===== src/rtl/grid_claim_arbiter_pkg.sv =====
// Shared definitions for the grid claim arbiter: op codes, FSM states and grid geometry.
package grid_claim_arbiter_pkg;

    localparam int GRID_N         = 12;
    localparam int GRID_CELLS_DEF = GRID_N * GRID_N;
    localparam logic [31:0] EMPTY_CELL = 32'hFFFF_FFFF;

    typedef enum logic [1:0] {
        OP_READ  = 2'b00,
        OP_WRITE = 2'b01,
        OP_CLAIM = 2'b10,
        OP_RSVD  = 2'b11
    } op_e;

    typedef enum logic [2:0] {
        ST_IDLE,
        ST_CLEAR,
        ST_RD_WAIT,
        ST_CHECK,
        ST_WR,
        ST_RESP
    } state_e;

    // The reserved encoding behaves exactly like a read.
    function automatic op_e decode_op(input logic [1:0] raw);
        op_e op;
        case (raw)
            2'b01:   op = OP_WRITE;
            2'b10:   op = OP_CLAIM;
            default: op = OP_READ;
        endcase
        return op;
    endfunction

endpackage


===== src/rtl/grid_claim_arbiter_rr_arbiter.sv =====
// Round-robin pick of the first requester at or after the pointer; pointer moves past the winner on en_i.
module grid_claim_arbiter_rr_arbiter #(
    parameter int N_REQ = 4,
    parameter int IDX_W = (N_REQ > 1) ? $clog2(N_REQ) : 1
) (
    input  logic             clk,
    input  logic             reset,
    input  logic [N_REQ-1:0] req_i,
    input  logic             en_i,
    output logic             vld_o,
    output logic [N_REQ-1:0] grant_o,
    output logic [IDX_W-1:0] idx_o
);

    logic [IDX_W-1:0] ptr_q;
    logic [IDX_W-1:0] cand;

    always_comb begin
        vld_o   = 1'b0;
        grant_o = '0;
        idx_o   = '0;
        cand    = '0;
        for (int i = 0; i < N_REQ; i++) begin
            cand = IDX_W'((int'(ptr_q) + i) % N_REQ);
            if (!vld_o && req_i[cand]) begin
                vld_o         = 1'b1;
                idx_o         = cand;
                grant_o[cand] = 1'b1;
            end
        end
    end

    always_ff @(posedge clk) begin
        if (reset) begin
            ptr_q <= '0;
        end else if (en_i && vld_o) begin
            ptr_q <= (idx_o == IDX_W'(N_REQ - 1)) ? '0 : idx_o + 1'b1;
        end
    end

endmodule


===== src/rtl/grid_claim_arbiter.sv =====
// Serialises engine accesses to the grid RAM, provides atomic read-if-empty-then-write claims,
// and sweeps the whole grid to EMPTY on request.
module grid_claim_arbiter
    import grid_claim_arbiter_pkg::*;
#(
    parameter int N_REQ      = 4,
    parameter int ADDR_W     = 12,
    parameter int DATA_W     = 32,
    parameter int GRID_CELLS = GRID_CELLS_DEF,
    parameter logic [DATA_W-1:0] EMPTY = DATA_W'(EMPTY_CELL)
) (
    input  logic                      clk,
    input  logic                      reset,
    input  logic                      clear_start,
    output logic                      clear_busy,
    input  logic [N_REQ-1:0]          req_valid,
    input  logic [2*N_REQ-1:0]        req_op,
    input  logic [ADDR_W*N_REQ-1:0]   req_addr,
    input  logic [DATA_W*N_REQ-1:0]   req_data,
    output logic [N_REQ-1:0]          req_ready,
    output logic [N_REQ-1:0]          rsp_valid,
    output logic                      rsp_ok,
    output logic [DATA_W-1:0]         rsp_data,
    output logic                      mem_re,
    output logic                      mem_we,
    output logic [ADDR_W-1:0]         mem_addr,
    output logic [DATA_W-1:0]         mem_din,
    input  logic [DATA_W-1:0]         mem_dout
);

    localparam int IDX_W = (N_REQ > 1) ? $clog2(N_REQ) : 1;
    localparam logic [ADDR_W-1:0] LAST_CELL  = ADDR_W'(GRID_CELLS - 1);
    localparam logic [ADDR_W:0]   CELL_LIMIT = (ADDR_W + 1)'(GRID_CELLS);

    state_e              state_q;
    op_e                 lat_op_q;
    logic [ADDR_W-1:0]   lat_addr_q;
    logic [DATA_W-1:0]   lat_data_q;
    logic [N_REQ-1:0]    lat_owner_q;
    logic                res_ok_q;
    logic [DATA_W-1:0]   res_data_q;
    logic [ADDR_W-1:0]   clr_cnt_q;
    logic                clear_pending_q;

    logic                clear_busy_q;
    logic [N_REQ-1:0]    req_ready_q;
    logic [N_REQ-1:0]    rsp_valid_q;
    logic                rsp_ok_q;
    logic [DATA_W-1:0]   rsp_data_q;
    logic                mem_re_q;
    logic                mem_we_q;
    logic [ADDR_W-1:0]   mem_addr_q;
    logic [DATA_W-1:0]   mem_din_q;

    logic                grant_vld;
    logic                grant_take;
    logic [N_REQ-1:0]    grant;
    logic [IDX_W-1:0]    grant_idx;
    op_e                 sel_op;
    logic [ADDR_W-1:0]   sel_addr;
    logic [DATA_W-1:0]   sel_data;

    // Handshake: an engine holds req_valid and its fields until req_ready pulses for it; the
    // single rsp_valid pulse for that engine later carries rsp_ok/rsp_data. Only one transaction
    // is in flight, so a claim's read and conditional write cannot interleave with another engine.
    assign grant_take = (state_q == ST_IDLE) && !clear_pending_q && !clear_start;

    grid_claim_arbiter_rr_arbiter #(
        .N_REQ (N_REQ),
        .IDX_W (IDX_W)
    ) u_rr (
        .clk     (clk),
        .reset   (reset),
        .req_i   (req_valid),
        .en_i    (grant_take),
        .vld_o   (grant_vld),
        .grant_o (grant),
        .idx_o   (grant_idx)
    );

    always_comb begin
        sel_op   = decode_op(req_op[int'(grant_idx)*2 +: 2]);
        sel_addr = req_addr[int'(grant_idx)*ADDR_W +: ADDR_W];
        sel_data = req_data[int'(grant_idx)*DATA_W +: DATA_W];
    end

    always_ff @(posedge clk) begin
        if (reset) begin
            state_q         <= ST_IDLE;
            lat_op_q        <= OP_READ;
            lat_addr_q      <= '0;
            lat_data_q      <= '0;
            lat_owner_q     <= '0;
            res_ok_q        <= 1'b0;
            res_data_q      <= '0;
            clr_cnt_q       <= '0;
            clear_pending_q <= 1'b0;
            clear_busy_q    <= 1'b0;
            req_ready_q     <= '0;
            rsp_valid_q     <= '0;
            rsp_ok_q        <= 1'b0;
            rsp_data_q      <= '0;
            mem_re_q        <= 1'b0;
            mem_we_q        <= 1'b0;
            mem_addr_q      <= '0;
            mem_din_q       <= '0;
        end else begin
            req_ready_q <= '0;
            if (clear_start && state_q != ST_IDLE) begin
                clear_pending_q <= 1'b1;
            end
            case (state_q)
                ST_IDLE: begin
                    if (clear_pending_q || clear_start) begin
                        clear_pending_q <= 1'b0;
                        clear_busy_q    <= 1'b1;
                        clr_cnt_q       <= '0;
                        mem_we_q        <= 1'b1;
                        mem_addr_q      <= '0;
                        mem_din_q       <= EMPTY;
                        state_q         <= ST_CLEAR;
                    end else if (grant_vld) begin
                        req_ready_q <= grant;
                        lat_owner_q <= grant;
                        lat_op_q    <= sel_op;
                        lat_addr_q  <= sel_addr;
                        lat_data_q  <= sel_data;
                        if ({1'b0, sel_addr} >= CELL_LIMIT) begin
                            res_ok_q   <= 1'b0;
                            res_data_q <= EMPTY;
                            state_q    <= ST_RESP;
                        end else if (sel_op == OP_WRITE) begin
                            res_ok_q   <= 1'b1;
                            res_data_q <= sel_data;
                            state_q    <= ST_WR;
                        end else begin
                            state_q <= ST_RD_WAIT;
                        end
                    end
                end
                ST_CLEAR: begin
                    if (clr_cnt_q == LAST_CELL) begin
                        mem_we_q     <= 1'b0;
                        clear_busy_q <= 1'b0;
                        state_q      <= ST_IDLE;
                    end else begin
                        clr_cnt_q  <= clr_cnt_q + 1'b1;
                        mem_addr_q <= clr_cnt_q + 1'b1;
                    end
                end
                ST_WR: begin
                    mem_we_q   <= 1'b1;
                    mem_addr_q <= lat_addr_q;
                    mem_din_q  <= lat_data_q;
                    state_q    <= ST_RESP;
                end
                // First cycle issues the read, second cycle waits for the RAM output register.
                ST_RD_WAIT: begin
                    if (!mem_re_q) begin
                        mem_re_q   <= 1'b1;
                        mem_addr_q <= lat_addr_q;
                    end else begin
                        mem_re_q <= 1'b0;
                        state_q  <= ST_CHECK;
                    end
                end
                ST_CHECK: begin
                    rsp_valid_q <= lat_owner_q;
                    state_q     <= ST_RESP;
                    if (lat_op_q == OP_CLAIM && mem_dout == EMPTY) begin
                        mem_we_q   <= 1'b1;
                        mem_addr_q <= lat_addr_q;
                        mem_din_q  <= lat_data_q;
                        rsp_ok_q   <= 1'b1;
                        rsp_data_q <= lat_data_q;
                    end else begin
                        rsp_ok_q   <= (lat_op_q != OP_CLAIM);
                        rsp_data_q <= mem_dout;
                    end
                end
                ST_RESP: begin
                    mem_we_q <= 1'b0;
                    if (rsp_valid_q == '0) begin
                        rsp_valid_q <= lat_owner_q;
                        rsp_ok_q    <= res_ok_q;
                        rsp_data_q  <= res_data_q;
                    end else begin
                        rsp_valid_q <= '0;
                        rsp_ok_q    <= 1'b0;
                        rsp_data_q  <= '0;
                        state_q     <= ST_IDLE;
                    end
                end
                default: state_q <= ST_IDLE;
            endcase
        end
    end

    assign clear_busy = clear_busy_q;
    assign req_ready  = req_ready_q;
    assign rsp_valid  = rsp_valid_q;
    assign rsp_ok     = rsp_ok_q;
    assign rsp_data   = rsp_data_q;
    assign mem_re     = mem_re_q;
    assign mem_we     = mem_we_q;
    assign mem_addr   = mem_addr_q;
    assign mem_din    = mem_din_q;

endmodule

===== config.mk =====
export PLATFORM = asap7
export DESIGN_NAME = grid_claim_arbiter
export DESIGN_NICKNAME = d
export VERILOG_FILES = /design/src/rtl/grid_claim_arbiter_pkg.sv /design/src/rtl/grid_claim_arbiter_rr_arbiter.sv /design/src/rtl/grid_claim_arbiter.sv
export SDC_FILE = /design/constraint.sdc
export NUM_CORES = 1
export LEC_CHECK = 0
export BUFFER_PORTS_ARGS = -buffer_cell BUFx3_ASAP7_75t_R
export CAP_MARGIN = 30
export CELL_PAD_IN_SITES_DETAIL_PLACEMENT = 1
export CELL_PAD_IN_SITES_GLOBAL_PLACEMENT = 1
export CORE_MARGIN = 1.5
export CORE_UTILIZATION = 42
export CORNER = BC
export CTS_CLUSTER_SIZE = 25
export DETAILED_ROUTE_END_ITERATION = 10
export PLACE_DENSITY = 0.93
export SLEW_MARGIN = 20
export SYNTH_ARGS = -nofsm -noshare
export SYNTH_HDL_FRONTEND = slang
export SYNTH_SLANG_ARGS = --single-unit

===== constraint.sdc =====
# times in ps, capacitances in fF
create_clock -name clk -period 380 [get_ports clk]
set_clock_uncertainty 15 [all_clocks]
set_input_delay 19 -clock clk [delete_from_list [all_inputs] [get_ports clk]]
set_output_delay 19 -clock clk [all_outputs]
set_load 5 [all_outputs]

# Yosys cells after proc, flatten, opt, wreduce, memory -nomap -nowiden

Index checks and enable logic that the tools add are counted.

Flip-flop bits (word level): 189
Input bits: 223
Output and inout port bits: 88
Logic and storage cells: 169

$add $sub $neg: 5
Multipliers: 1
Magnitude comparators: 9
Eq/ne operators: 21
Shifts and indexed selects: 3
Muxes and demuxes: 68
Bitwise operators: 6
Reductions and logical operators: 37

Operators by type and width:

| operator                                                            | number |
|---|---|
| 2-to-1 mux 32 bit                                                   | 6 |
| indexed part select 128 x 8 -> 32 bit                               | 1 |
| one-hot mux 32 bit (3 select lines)                                 | 1 |
| one-hot mux 32 bit (2 select lines)                                 | 1 |
| one-hot mux 12 bit (5 select lines)                                 | 1 |
| 2-to-1 mux 12 bit                                                   | 4 |
| indexed part select 48 x 7 -> 12 bit                                | 1 |
| == test 32 bit (second input constant)                              | 1 |
| one-hot mux 12 bit (2 select lines)                                 | 1 |
| 2-to-1 mux 1 bit                                                    | 23 |
| 2-to-1 mux 3 bit                                                    | 7 |
| 2-to-1 mux 4 bit                                                    | 5 |
| one-hot mux 3 bit (5 select lines)                                  | 1 |
| inequality test 2 bit (second input constant)                       | 7 |
| adder 12 x 1 -> 12 bit (second input constant)                      | 1 |
| == test 12 x 8 -> 1 bit (second input constant)                     | 1 |
| greater-or-equal comparator 12 x 8 -> 1 bit (second input constant) | 1 |
| logical AND 1 bit                                                   | 12 |
| < comparator 2 x 3 -> 1 bit (second input constant)                 | 4 |
| OR 4 bit                                                            | 3 |
| AND reduction 3 bit                                                 | 4 |
| AND reduction 4 bit                                                 | 3 |
| 2-to-1 mux 2 bit                                                    | 5 |
| nonzero test 5 bit                                                  | 2 |
| 28 further kinds                                                    | 54 |

# Depth between registers and ports, before layout

Gate-level depths: netlist (run 1).

Depth in word-level cells: 21
Depth in mapped cells: 12

# By module

A second synthesis (run 1) with hierarchy kept.

Cells, all modules: 1,294
Area, all modules: 159.505 um^2

Modules (own cells, without submodules):

| module                        | times used | cells an instance | area an instance (um^2) | seq. area each (um^2) |
|---|---|---|---|---|
| grid_claim_arbiter            | 1          | 1,256             | 154.927                 | 54.529 |
| grid_claim_arbiter_rr_arbiter | 1          | 38                | 4.578                   | 0.583 |

# Least setup slack after synthesis (run 1)

No wires, ideal clock.

Path kind: reg2reg
Start: register u_rr.ptr_q[1]
End: register res_data_q[23]
Arrival time: 248.4 ps
Setup slack: 103.4 ps
Cell stages (with the launch flop): 11
Path buffers: 2
Clock period less this slack: 276.6 ps
Cells stage by stage: DFFHQNx1 INVx1 AOI221x1 OAI21x1 BUFx6f AOI211x1 AO221x2 BUFx6f AND2x2 AO21x1 AOI221x1

Cells in the longest elaborated chain, start to end: 18

RTL lines:

| item                                                               | line                                | RTL |
|---|---|---|
| start: declaration                                                 | grid_claim_arbiter_rr_arbiter.sv:15 | `logic [IDX_W-1:0] ptr_q;` |
| start signal: assignment                                           | grid_claim_arbiter_rr_arbiter.sv:37 | `ptr_q <= (idx_o == IDX_W'(N_REQ - 1)) ? '0 : idx_o + 1'b1;` |
| branches (longest 18 deep; another with multiplier 2 x 2 -> 4 bit) | --                                  |  |
| end signal: assignment                                             | grid_claim_arbiter.sv:134           | `res_data_q <= sel_data;` |
| end: declaration                                                   | grid_claim_arbiter.sv:41            | `logic [DATA_W-1:0] res_data_q;` |

Parallel ways; which one is timed is not known. The select of a mux whose other input is x is not followed.
A chain may end at the register's enable or synchronous reset.

# Worst setup path after layout (run 1)

Start: register u_rr.ptr_q[0]
End: register res_data_q[8]

Same word-level chain as after synthesis.

==> summary.txt, run 1 <==
Synthesis
  • Largest family of logic cells by synthesized area: compound AO/OA/AOI/OAI gates
  • Compound-cell area share of the yosys netlist: 36.5%
  • Distinct cells, synth: 33
  • Top post-synthesis cells by area: DFFHQNx1 (34%), OA211x2 (11%), AOI211x1 (8.4%)
  • Cell Area, Synth: 162 sq um
  • Adder-cell share of the synthesized area: 0%
  • Post-synthesis sequential area ratio: 34.1%
  • Post-synth top area share: 34.1%
  • Largest area contributor in the netlist: DFFHQNx1
  • Cell count after synthesis: 1286
  • Avg Cell Area, Syn: 0.126 sq um
  • Yosys warnings: 1
  • Xor and xnor area share after synthesis: 0.596%
  • FF+latch count, synth: 189
  • Simple-gate area share of the yosys netlist: 17.7%
  • Syn_nets: 1509

Global routing
  • Largest net degree at the start of global routing: 104
  • GR Util All Layers: 13.6%
  • Number of global-route vias before repair: 14598
  • First-pass GRT wire length: 8.72 mm
  • Total grt overflow: 0

Power
  • Net Sw Power: 1.79 mW
  • Seq pwr share: 33.2%
  • Sw frac: 40.6%
  • Gate power share: 51.6%
  • Internal power: 2.62 mW
  • Clock Power Share: 15.2%
  • PwrDens: 20200 mW/mm^2
  • Worst VDD drop: 5460 uV
  • Leakage: 132 nW

Routing
  • M3 wire length: 2.99 mm
  • DRT M2 WL: 2.10 mm
  • Drt drc: 0
  • Routed length per instance: 3.03 um
  • Routed WL: 6.15 mm
  • Vias: 15579
  • DRT iter0 DRCs: 353
  • Vias per cell: 7.67
  • M4 WL post-DR: 771 um
  • Routed Antenna Nets: 0
  • First drt pass iteration count: 4

Finish
  • Multi-input gate area: 88.5 sq um
  • Layout Nets: 2096
  • Area grow syn2layout: 35.1%
  • Register area: 55.1 sq um
  • Filler cells: 2819
  • Fin cells: 2030
  • Share of cells above drive strength 1: 53.7%
  • # diodes: 0

Floorplanning
  • Num ports: 311
  • Die area: 511 sq um
  • Die Y: 22.6 um
  • Rows: 72
  • Core Area: 380 sq um
  • Initial core utilization: 42.5%
  • Die width: 22.6 um

Place
  • GPL Wtd Cong: 0.603
  • DP HPWL: 3.62 mm
  • Placed cells: 1651
  • I/O Buffers: 310

Timing
  • Final hold violation count: 1
  • Min Hold Slack: -0.367 ps
  • Setup violations, final: 0
  • Slew Limit Fails: 0
  • Minimum clock period: 371 ps
  • RSZ-0062 raised after global routing: no
  • Crit share post-route: 97.6%
  • Worst Max-Slew Pin Slew: 214 ps
  • Fmax: 2.70 GHz
  • Max_slew headroom: 33.0%
  • Setup tns final: 0 ps

CTS
  • Clk sink count: 189
  • TritonCTS clock tree: done
  • Clk buf depth: 2
  • H-Tree Depth: 4
  • Worst-Skew Late Latency: 69 ps
  • Root Buffer: BUFx4
  • Clock-pin slew on the worst setup and hold paths: 17 ps
  • PostCTS Resize Cnt: 0
  • Cts bufs inserted: 17

Outcome
  • Outcome: finished, violations left
  • Failing checks: hold timing

Flow run
  • # Max-Cap Violations: 0

Critical path
  • Critical path launch point type: flip-flop
  • CP required: 420 ps
  • Crit Path Max Fanout: 89
  • Critical Path End Type: flip-flop
  • Critical Path AT: 411 ps
  • WS Path Type: flip-flop to flip-flop

Worst hold path
  • Worst hold path class: input port to flip-flop
[power groups by stage]
stage	registers, mW	clock network [mW]	logic, mW
4_1_cts	1.45	0.660	2.20
3_5_place_dp	1.47	0	2.00
2_1_floorplan	1.42	0	1.62
5_1_grt	1.47	0.690	2.35
3_3_place_gp	1.47	0	1.97
6_report	1.47	0.673	2.28
[Yosys cell counts, drive strengths merged]
cell      n
INV     211
AOI211   78
AND2     51
AO32     32
OAI21    10
AO221     1
OA211   151
OA31      2
AO21     58
OAI22     4
AND3     40
OR2      16
NAND2   156
OA21     62
AO211    10
XOR2      2
AND5      4
OR4       7
AOI21     4
DFFHQN  189
XNOR2     4
OR3      14
AOI221   35
NOR2     19
AO22      2
AND4     10
OR5       3
BUF     111
[final cells by class]
cell class                      instances  share of cell area (%)
Sequential cell                       189                    25.2
Multi-Input combinational cell        775                    40.5
Clock inverter                         12                    1.02
Inverter                              211                    4.23
Tap cell                              144                    1.92
Clock buffer                           20                    1.88
Timing Repair Buffer                  679                    25.2
[sequential cells by signal (all words and copies together), names as in the netlist, 3 cells and up]
register / flops
clr_cnt_q: 12
lat_addr_q: 12
lat_data_q: 32
lat_owner_q: 4
mem_addr: 12
mem_din: 32
req_ready: 4
res_data_q: 32
rsp_data: 32
rsp_valid: 4
state_q: 3
[layout by cell type, fill, tap and decap left out, types with 2 or more instances in the layout]
cell type and n:
XOR2x2 2, INVx5 5, BUFx10 16, NOR2x1 18
OR5x1 3, AOI21x1 4, INVx1 211, AND2x2 51
DFFHQNx1 189, AOI221x1 35, OAI21x1 10, OA211x2 151
AOI211x1 78, CKINVDCx5p33 3, OR2x2 16, AO22x1 2
AND5x1 4, AO21x1 58, AO211x2 10, BUFx3 326
OA31x2 2, OR4x1 6, BUFx6f 6, BUFx2 347
OA21x2 62, OAI22x1 4, XNOR2x2 4, AND4x1 10
INVx8 2, AND3x1 40, NAND2x1 155, OR3x1 14
AO32x1 32
[repair_timing]
action                    CTS  global route
hold endpoints to repair  105            17
hold buffers              325            21
setup buffers               0             0
[logic make-up after synthesis]
family | count (synthesis)
simple gates | 320
flops | 189
buf+inv | 322
xor+xnor | 6
compound gates | 449
[metal layers]
metal | share of wire, % | global-route usage [%] | vias up
M3 | 49 | 27.8 | 1290
M4 | 13 | 4.91 | 274
M5 | 4.5 | 3.87 | 10
M1 | - | - | 5662
M2 | 34 | 29.3 | 8343
M7 | 0 | 0 | -
M6 | 0.15 | 0 | 0
[worst max-delay path, stage by stage, from the launching register on]
cell      delay [ps]
DFFHQNx1          56
AO21x1            25
NAND2x1           13
OA21x2            44
BUFx6f            36
NAND2x1           12
OA211x2           34
BUFx2             16
OA21x2            16
BUFx2             15
AO21x1            16
AOI221x1          12
[metrics by stage]
stage	utilization, %	hold WS, ps	worst slack (ps)	total power, mW	cell area, sq um
after floorplan	-	5.12	103	3.04	162
after global placement	49.1	21.5	65.1	3.44	186
after detailed placement	49.1	21.8	62.2	3.47	186
after CTS	57.0	0.0167	31.1	4.31	216
after global routing	57.4	-0.380	5.63	4.51	218
final	57.4	-0.367	9.30	4.41	218
[path summary, 6_finish.rpt]
kind	cells past startpoint	slack, ps	start	endpoint
setup / recovery	11	9	u_rr.ptr_q[0]	res_data_q[8]
hold / removal	6	-0.4	req_data[92]	res_data_q[28]
setup reg to reg	11	9	u_rr.ptr_q[0]	res_data_q[8]
hold reg to reg	1	23	lat_owner_q[2]	lat_owner_q[2]
Power figures use the tool's default switching activity.
==> run 2, diff against run 1 <==
--- a/config.mk
+++ b/config.mk
@@ -10,11 +10,12 @@
 export CELL_PAD_IN_SITES_DETAIL_PLACEMENT = 1
 export CELL_PAD_IN_SITES_GLOBAL_PLACEMENT = 1
 export CORE_MARGIN = 1.5
-export CORE_UTILIZATION = 42
+export CORE_UTILIZATION = 43
 export CORNER = BC
+export CTS_BUF_LIST = BUFx8_ASAP7_75t_R
 export CTS_CLUSTER_SIZE = 25
 export DETAILED_ROUTE_END_ITERATION = 10
-export PLACE_DENSITY = 0.93
+export PLACE_DENSITY = 0.94
 export SLEW_MARGIN = 20
 export SYNTH_ARGS = -nofsm -noshare
 export SYNTH_HDL_FRONTEND = slang
==> summary.txt, run 2 (synthesis results as in run 1) <==
Outcome
  • Outcome: completed (was finished, violations left)

Finish
  • Final Util: 55.5% (was 57.4%)
  • # diodes: 0 (unchanged)
  • Most frequent cells in the layout: BUFx3 (328), INVx1 (211), DFFHQNx1 (189) (was BUFx2 (347), BUFx3 (326), INVx1 (211))
  • Multi-input gate area: 88.5 sq um (unchanged)
  • Filler cells: 2615 (was 2819)
  • Share of cells above drive strength 1: 48.7% (was 53.7%)
  • Most common cell after layout, fill and taps aside: BUFx3 (was BUFx2)
  • Register area: 55.1 sq um (unchanged)
  • Area grow syn2layout: 27.3% (was 35.1%)
  • Layout Nets: 1913 (was 2096)

Timing
  • Max_slew headroom: 34.9% (was 33.0%)
  • Slew Limit Fails: 0 (unchanged)
  • Worst Max-Slew Pin Slew: 208 ps (was 214 ps)
  • Minimum clock period: 356 ps (was 371 ps)
  • Crit share post-route: 93.6% (was 97.6%)
  • Fmax: 2.81 GHz (was 2.70 GHz)
  • Setup violations, final: 0 (unchanged)
  • RSZ-0062 raised after global routing: no (unchanged)
  • Setup tns final: 0 ps (unchanged)
  • Final hold violation count: 0 (was 1)
  • Final worst slack: 24.1 ps (was 9.30 ps)

Power
  • Worst VDD drop: 5540 uV (was 5460 uV)
  • PwrDens: 20400 mW/mm^2 (was 20200 mW/mm^2)
  • Leakage: 123 nW (was 132 nW)

Critical path
  • Critical Path AT: 380 ps (was 411 ps)
  • Critical Path End Type: flip-flop (unchanged)
  • CP required: 404 ps (was 420 ps)
  • Critical path launch point type: flip-flop (unchanged)
  • WS Path Type: flip-flop to flip-flop (unchanged)
  • Crit Path Max Fanout: 79 (was 89)

Floorplanning
  • Rows: 71 (was 72)
  • Initial core utilization: 43.6% (was 42.5%)
  • Die width: 22.4 um (was 22.6 um)
  • Die Y: 22.4 um (was 22.6 um)
  • Core Area: 371 sq um (was 380 sq um)
  • Die area: 501 sq um (was 511 sq um)
  • Num ports: 311 (unchanged)

Place
  • GPL Wtd Cong: 0.583 (was 0.603)
  • I/O Buffers: 310 (unchanged)
  • Worst slack at placement: 47.3 ps (was 62.2 ps)
  • DP HPWL: 3.68 mm (was 3.62 mm)

CTS
  • Cts bufs inserted: 17 (unchanged)
  • Clk sink count: 189 (unchanged)
  • Root Buffer: BUFx8 (was BUFx4)
  • H-Tree Depth: 4 (unchanged)
  • Clk buf depth: 2 (unchanged)
  • Clock-pin slew on the worst setup and hold paths: 17 ps (about the same)
  • PostCTS Resize Cnt: 0 (unchanged)
  • Worst-Skew Late Latency: 54 ps (was 69 ps)
  • TritonCTS clock tree: done (unchanged)
  • Hold Buf Count CTS: 155 (was 325)
  • Post-CTS Setup Bufs: 0 (unchanged)

Routing
  • DRT iter0 DRCs: 452 (was 353)
  • Routed WL: 5.48 mm (was 6.15 mm)
  • Vias per cell: 7.83 (was 7.67)
  • Routed length per instance: 2.97 um (was 3.03 um)
  • Vias: 14442 (was 15579)
  • Drt drc: 0 (unchanged)
  • Routed Antenna Nets: 0 (unchanged)
  • First drt pass iteration count: 4 (unchanged)

Worst hold path
  • Worst hold path class: input port to flip-flop (unchanged)

Global routing
  • Number of global-route vias before repair: 13626 (was 14598)
  • GR Util All Layers: 12.7% (was 13.6%)
  • Largest net degree at the start of global routing: 103 (was 104)
  • First-pass GRT wire length: 8.10 mm (was 8.72 mm)
  • Total grt overflow: 0 (unchanged)

Flow run
  • # Max-Cap Violations: 0 (unchanged)
[run 2: cell count changes in the layout (fill, tap and decap cells not counted), moves of 2 or more]
cell        delta
CKINVDCx10     +2
BUFx8         +18
INVx5          -3
BUFx6f         +2
BUFx2        -188
CKINVDCx8      +2
BUFx3          +2
BUFx10        -16
[run 2: path summary, 6_finish.rpt]
path	from	end	slack [ps]	cells after the start
worst max-delay path	u_rr.ptr_q[0]	res_data_q[19]	24	10
worst min-delay path	req_data[25]	lat_data_q[25]	1	5
worst max register to register	u_rr.ptr_q[0]	res_data_q[19]	24	10
worst min register to register	lat_owner_q[2]	lat_owner_q[2]	23	1
[run 2: per-layer routing]
layer	global-route usage (%)	wire, um	vias up
M1	-	-	5296
M2	27.9	2010	7810
M3	24.8	2530	1098
M4	5.74	692	236
M5	3.71	244	2
M6	0	5	0
M7	0	0	-
[run 2: cell type report]
cell class | instances | area share, %
multi-input cells | 775 | 43.0
clock buffers | 18 | 1.53
flip-flops and latches | 189 | 26.8
clock inverters | 14 | 1.87
repair buffers | 496 | 20.3
well taps | 142 | 2.01
inverters | 211 | 4.49
[run 2: stage by stage]
stage | total power [mW] | hold WS, ps | cell area (sq um) | instances
2_1_floorplan | 3.04 | 5.12 | 162 | 1286
3_5_place_dp | 3.48 | 21.6 | 187 | 1653
3_3_place_gp | 3.45 | 21.4 | 187 | 1653
6_report | 4.20 | 0.965 | 206 | 1845
4_1_cts | 4.15 | 0.163 | 205 | 1840
5_1_grt | 4.30 | 0.0400 | 206 | 1845
[run 2: power by group]
part | switching [mW] | internal [mW] | total [mW]
sequential | 0.244 | 1.21 | 1.46
combinational | 1.15 | 0.981 | 2.13
clock | 0.351 | 0.257 | 0.608
[run 2: critical path, stage by stage (launching register included)]
cell and delay [ps]:
DFFHQNx1 55, AO21x1 24, NAND2x1 12, OA21x2 43, BUFx6f 30, NAND2x1 14, OA211x2 34, BUFx2 14
OA21x2 19, AO21x1 18, AOI221x1 12
==> run 3, diff against run 2 <==
--- a/config.mk
+++ b/config.mk
@@ -15,6 +15,7 @@
 export CTS_BUF_LIST = BUFx8_ASAP7_75t_R
 export CTS_CLUSTER_SIZE = 25
 export DETAILED_ROUTE_END_ITERATION = 10
+export HOLD_SLACK_MARGIN = 12.0
 export PLACE_DENSITY = 0.94
 export SLEW_MARGIN = 20
 export SYNTH_ARGS = -nofsm -noshare
==> summary.txt, run 3 (synthesis results as in run 1) <==
Critical path
  • Slowest stage cell, crit path: OA211x2 (was DFFHQNx1)
  • Critical Path End Type: flip-flop (unchanged)
  • WS Path Type: flip-flop to flip-flop (unchanged)
  • Ordered cell list for the critical path: OA211x2 -> OA21x2 -> BUFx6f -> OA211x2 -> BUFx2 -> OA21x2 -> BUFx2 -> AO21x1 -> AOI221x1 (was AO21x1 -> NAND2x1 -> OA21x2 -> BUFx6f -> NAND2x1 -> OA211x2 -> BUFx2 -> OA21x2 -> AO21x1 -> AOI221x1)
  • CP top delay family: compound AO/OA/AOI/OAI gates (unchanged)
  • CP required: 404 ps (about the same)
  • Critical path launch point type: flip-flop (unchanged)
  • Crit Path Max Fanout: 79 (unchanged)
  • Slowest cell delay on critical path: 55 ps (about the same)
  • WP buf/inv: 3 (was 2)
  • Critical Path AT: 403 ps (was 380 ps)

Finish
  • Filler cells: 2709 (was 2615)
  • Final Util: 58.2% (was 55.5%)
  • Most common cell after layout, fill and taps aside: BUFx3 (unchanged)
  • Share of cells above drive strength 1: 52.5% (was 48.7%)
  • # diodes: 0 (unchanged)
  • Register area: 55.1 sq um (unchanged)
  • Most frequent cells in the layout: BUFx3 (328), BUFx2 (295), INVx1 (211) (was BUFx3 (328), INVx1 (211), DFFHQNx1 (189))
  • Area grow syn2layout: 33.5% (was 27.3%)
  • Layout Nets: 2049 (was 1913)
  • Final instance area: 216 sq um (was 206 sq um)
  • Multi-input gate area: 88.5 sq um (unchanged)

Power
  • Leakage: 130 nW (was 123 nW)
  • Net Sw Power: 1.81 mW (was 1.74 mW)
  • Gate power share: 52.2% (was 50.8%)
  • Seq pwr share: 33.7% (was 34.7%)
  • PwrDens: 20100 mW/mm^2 (was 20400 mW/mm^2)
  • Clock Power Share: 14.1% (was 14.5%)
  • Internal power: 2.53 mW (was 2.45 mW)
  • Sw frac: 41.7% (was 41.6%)
  • Worst VDD drop: 5820 uV (was 5540 uV)

Routing
  • Drt drc: 0 (unchanged)
  • Routed length per instance: 3.05 um (was 2.97 um)
  • DRT iter0 DRCs: 446 (was 452)
  • Routed Antenna Nets: 0 (unchanged)
  • DRT M2 WL: 2.10 mm (was 2.01 mm)
  • M3 wire length: 2.91 mm (was 2.53 mm)
  • M4 WL post-DR: 781 um (was 692 um)
  • Routed WL: 6.05 mm (was 5.48 mm)
  • First drt pass iteration count: 4 (unchanged)
  • Vias: 15393 (was 14442)
  • Vias per cell: 7.77 (was 7.83)

CTS
  • Clock-pin slew on the worst setup and hold paths: 18 ps (was 17 ps)
  • Clk buf depth: 2 (unchanged)
  • Post-CTS Setup Bufs: 0 (unchanged)
  • Cts bufs inserted: 17 (unchanged)
  • Root Buffer: BUFx8 (unchanged)
  • Worst-Skew Late Latency: 52 ps (was 54 ps)
  • Clk sink count: 189 (unchanged)
  • H-Tree Depth: 4 (unchanged)
  • TritonCTS clock tree: done (unchanged)

Place
  • I/O Buffers: 310 (unchanged)
  • GPL Wtd Cong: 0.583 (unchanged)
  • DP Area: 187 sq um (unchanged)
  • DP HPWL: 3.68 mm (unchanged)

Global routing
  • First-pass GRT wire length: 8.79 mm (was 8.10 mm)
  • GR Util All Layers: 13.9% (was 12.7%)
  • Largest net degree at the start of global routing: 103 (unchanged)
  • Number of global-route vias before repair: 14598 (was 13626)
  • Total grt overflow: 0 (unchanged)

Timing
  • Final hold violation count: 0 (unchanged)
  • Min Hold Slack: 14.1 ps (was 0.965 ps)
  • Minimum clock period: 378 ps (was 356 ps)
  • Setup violations, final: 0 (unchanged)
  • Max_slew headroom: 35.0% (was 34.9%)
  • Setup tns final: 0 ps (unchanged)
  • Worst Max-Slew Pin Slew: 208 ps (about the same)
  • RSZ-0062 raised after global routing: no (unchanged)
  • Fmax: 2.64 GHz (was 2.81 GHz)
  • Crit share post-route: 99.5% (was 93.6%)
  • Slew Limit Fails: 0 (unchanged)

Floorplanning
  • Core Area: 371 sq um (unchanged)
  • Rows: 71 (unchanged)
  • Initial core utilization: 43.6% (unchanged)
  • Die width: 22.4 um (unchanged)
  • Num ports: 311 (unchanged)
  • Die area: 501 sq um (unchanged)
  • Die Y: 22.4 um (unchanged)

Worst hold path
  • Worst hold path class: input port to flip-flop (unchanged)

Flow run
  • # Max-Cap Violations: 0 (unchanged)

Outcome
  • Outcome: completed (unchanged)
[run 3: cell types whose count changed in the layout (fill, tap and decap cells not counted), sizes merged]
| cell | delta |
|---|---|
| BUF | +136 |
[run 3: power groups by stage]
stage / clock [mW] / sequential [mW] / combinational [mW]
final: 0.611 / 1.46 / 2.26
after global routing: 0.629 / 1.47 / 2.33
after CTS: 0.602 / 1.45 / 2.20
after detailed placement: 0 / 1.47 / 2.01
after global placement: 0 / 1.47 / 1.98
after floorplan: 0 / 1.42 / 1.62
[run 3: final cells by class]
cell class | count | share of cell area, %
multi-input combinational | 775 | 41.0
inverter | 211 | 4.28
sequential | 189 | 25.6
tap | 142 | 1.92
clock inverter | 14 | 1.78
clock buffer | 18 | 1.46
timing repair buffer | 632 | 24.0
[run 3: final timing paths]
check / start / endpoint / slack, ps / cells after the start
setup / recovery: u_rr.ptr_q[1] / res_data_q[10] / 2 / 9
hold reg to reg: lat_owner_q[1] / lat_owner_q[1] / 23 / 1
setup reg to reg: u_rr.ptr_q[1] / res_data_q[10] / 2 / 9
hold / removal: req_addr[32] / lat_addr_q[8] / 14 / 5
[run 3: worst register-to-register path: stages (launching register included)]
cell	delay (ps)
DFFHQNx1	54
OA211x2	32
OA21x2	39
BUFx6f	32
OA211x2	117
BUFx2	16
OA21x2	16
BUFx2	15
AO21x1	16
AOI221x1	13
[run 3: per-layer routing]
metal,track usage [%],share of wire [%],vias to the layer above
M7,0,0,-
M6,0,0,0
M5,3.75,4.2,0
M4,5.74,13,245
M3,28.4,48,1292
M2,29.7,35,8288
M1,-,-,5568
[run 3: stage by stage]
| step | setup WS, ps | std cells | power, mW |
|---|---|---|---|
| 2_1_floorplan | 103 | 1286 | 3.04 |
| 3_3_place_gp | 57.3 | 1653 | 3.45 |
| 3_5_place_dp | 47.3 | 1653 | 3.48 |
| 4_1_cts | 31.4 | 1980 | 4.25 |
| 5_1_grt | 1.33 | 1981 | 4.43 |
| 6_report | 1.91 | 1981 | 4.33 |
[run 3: timing repair]
item | CTS | global route
gates resized for setup | 0 | 0
endpoints found under the hold margin | 118 | 0
hold buffers | 295 | 0
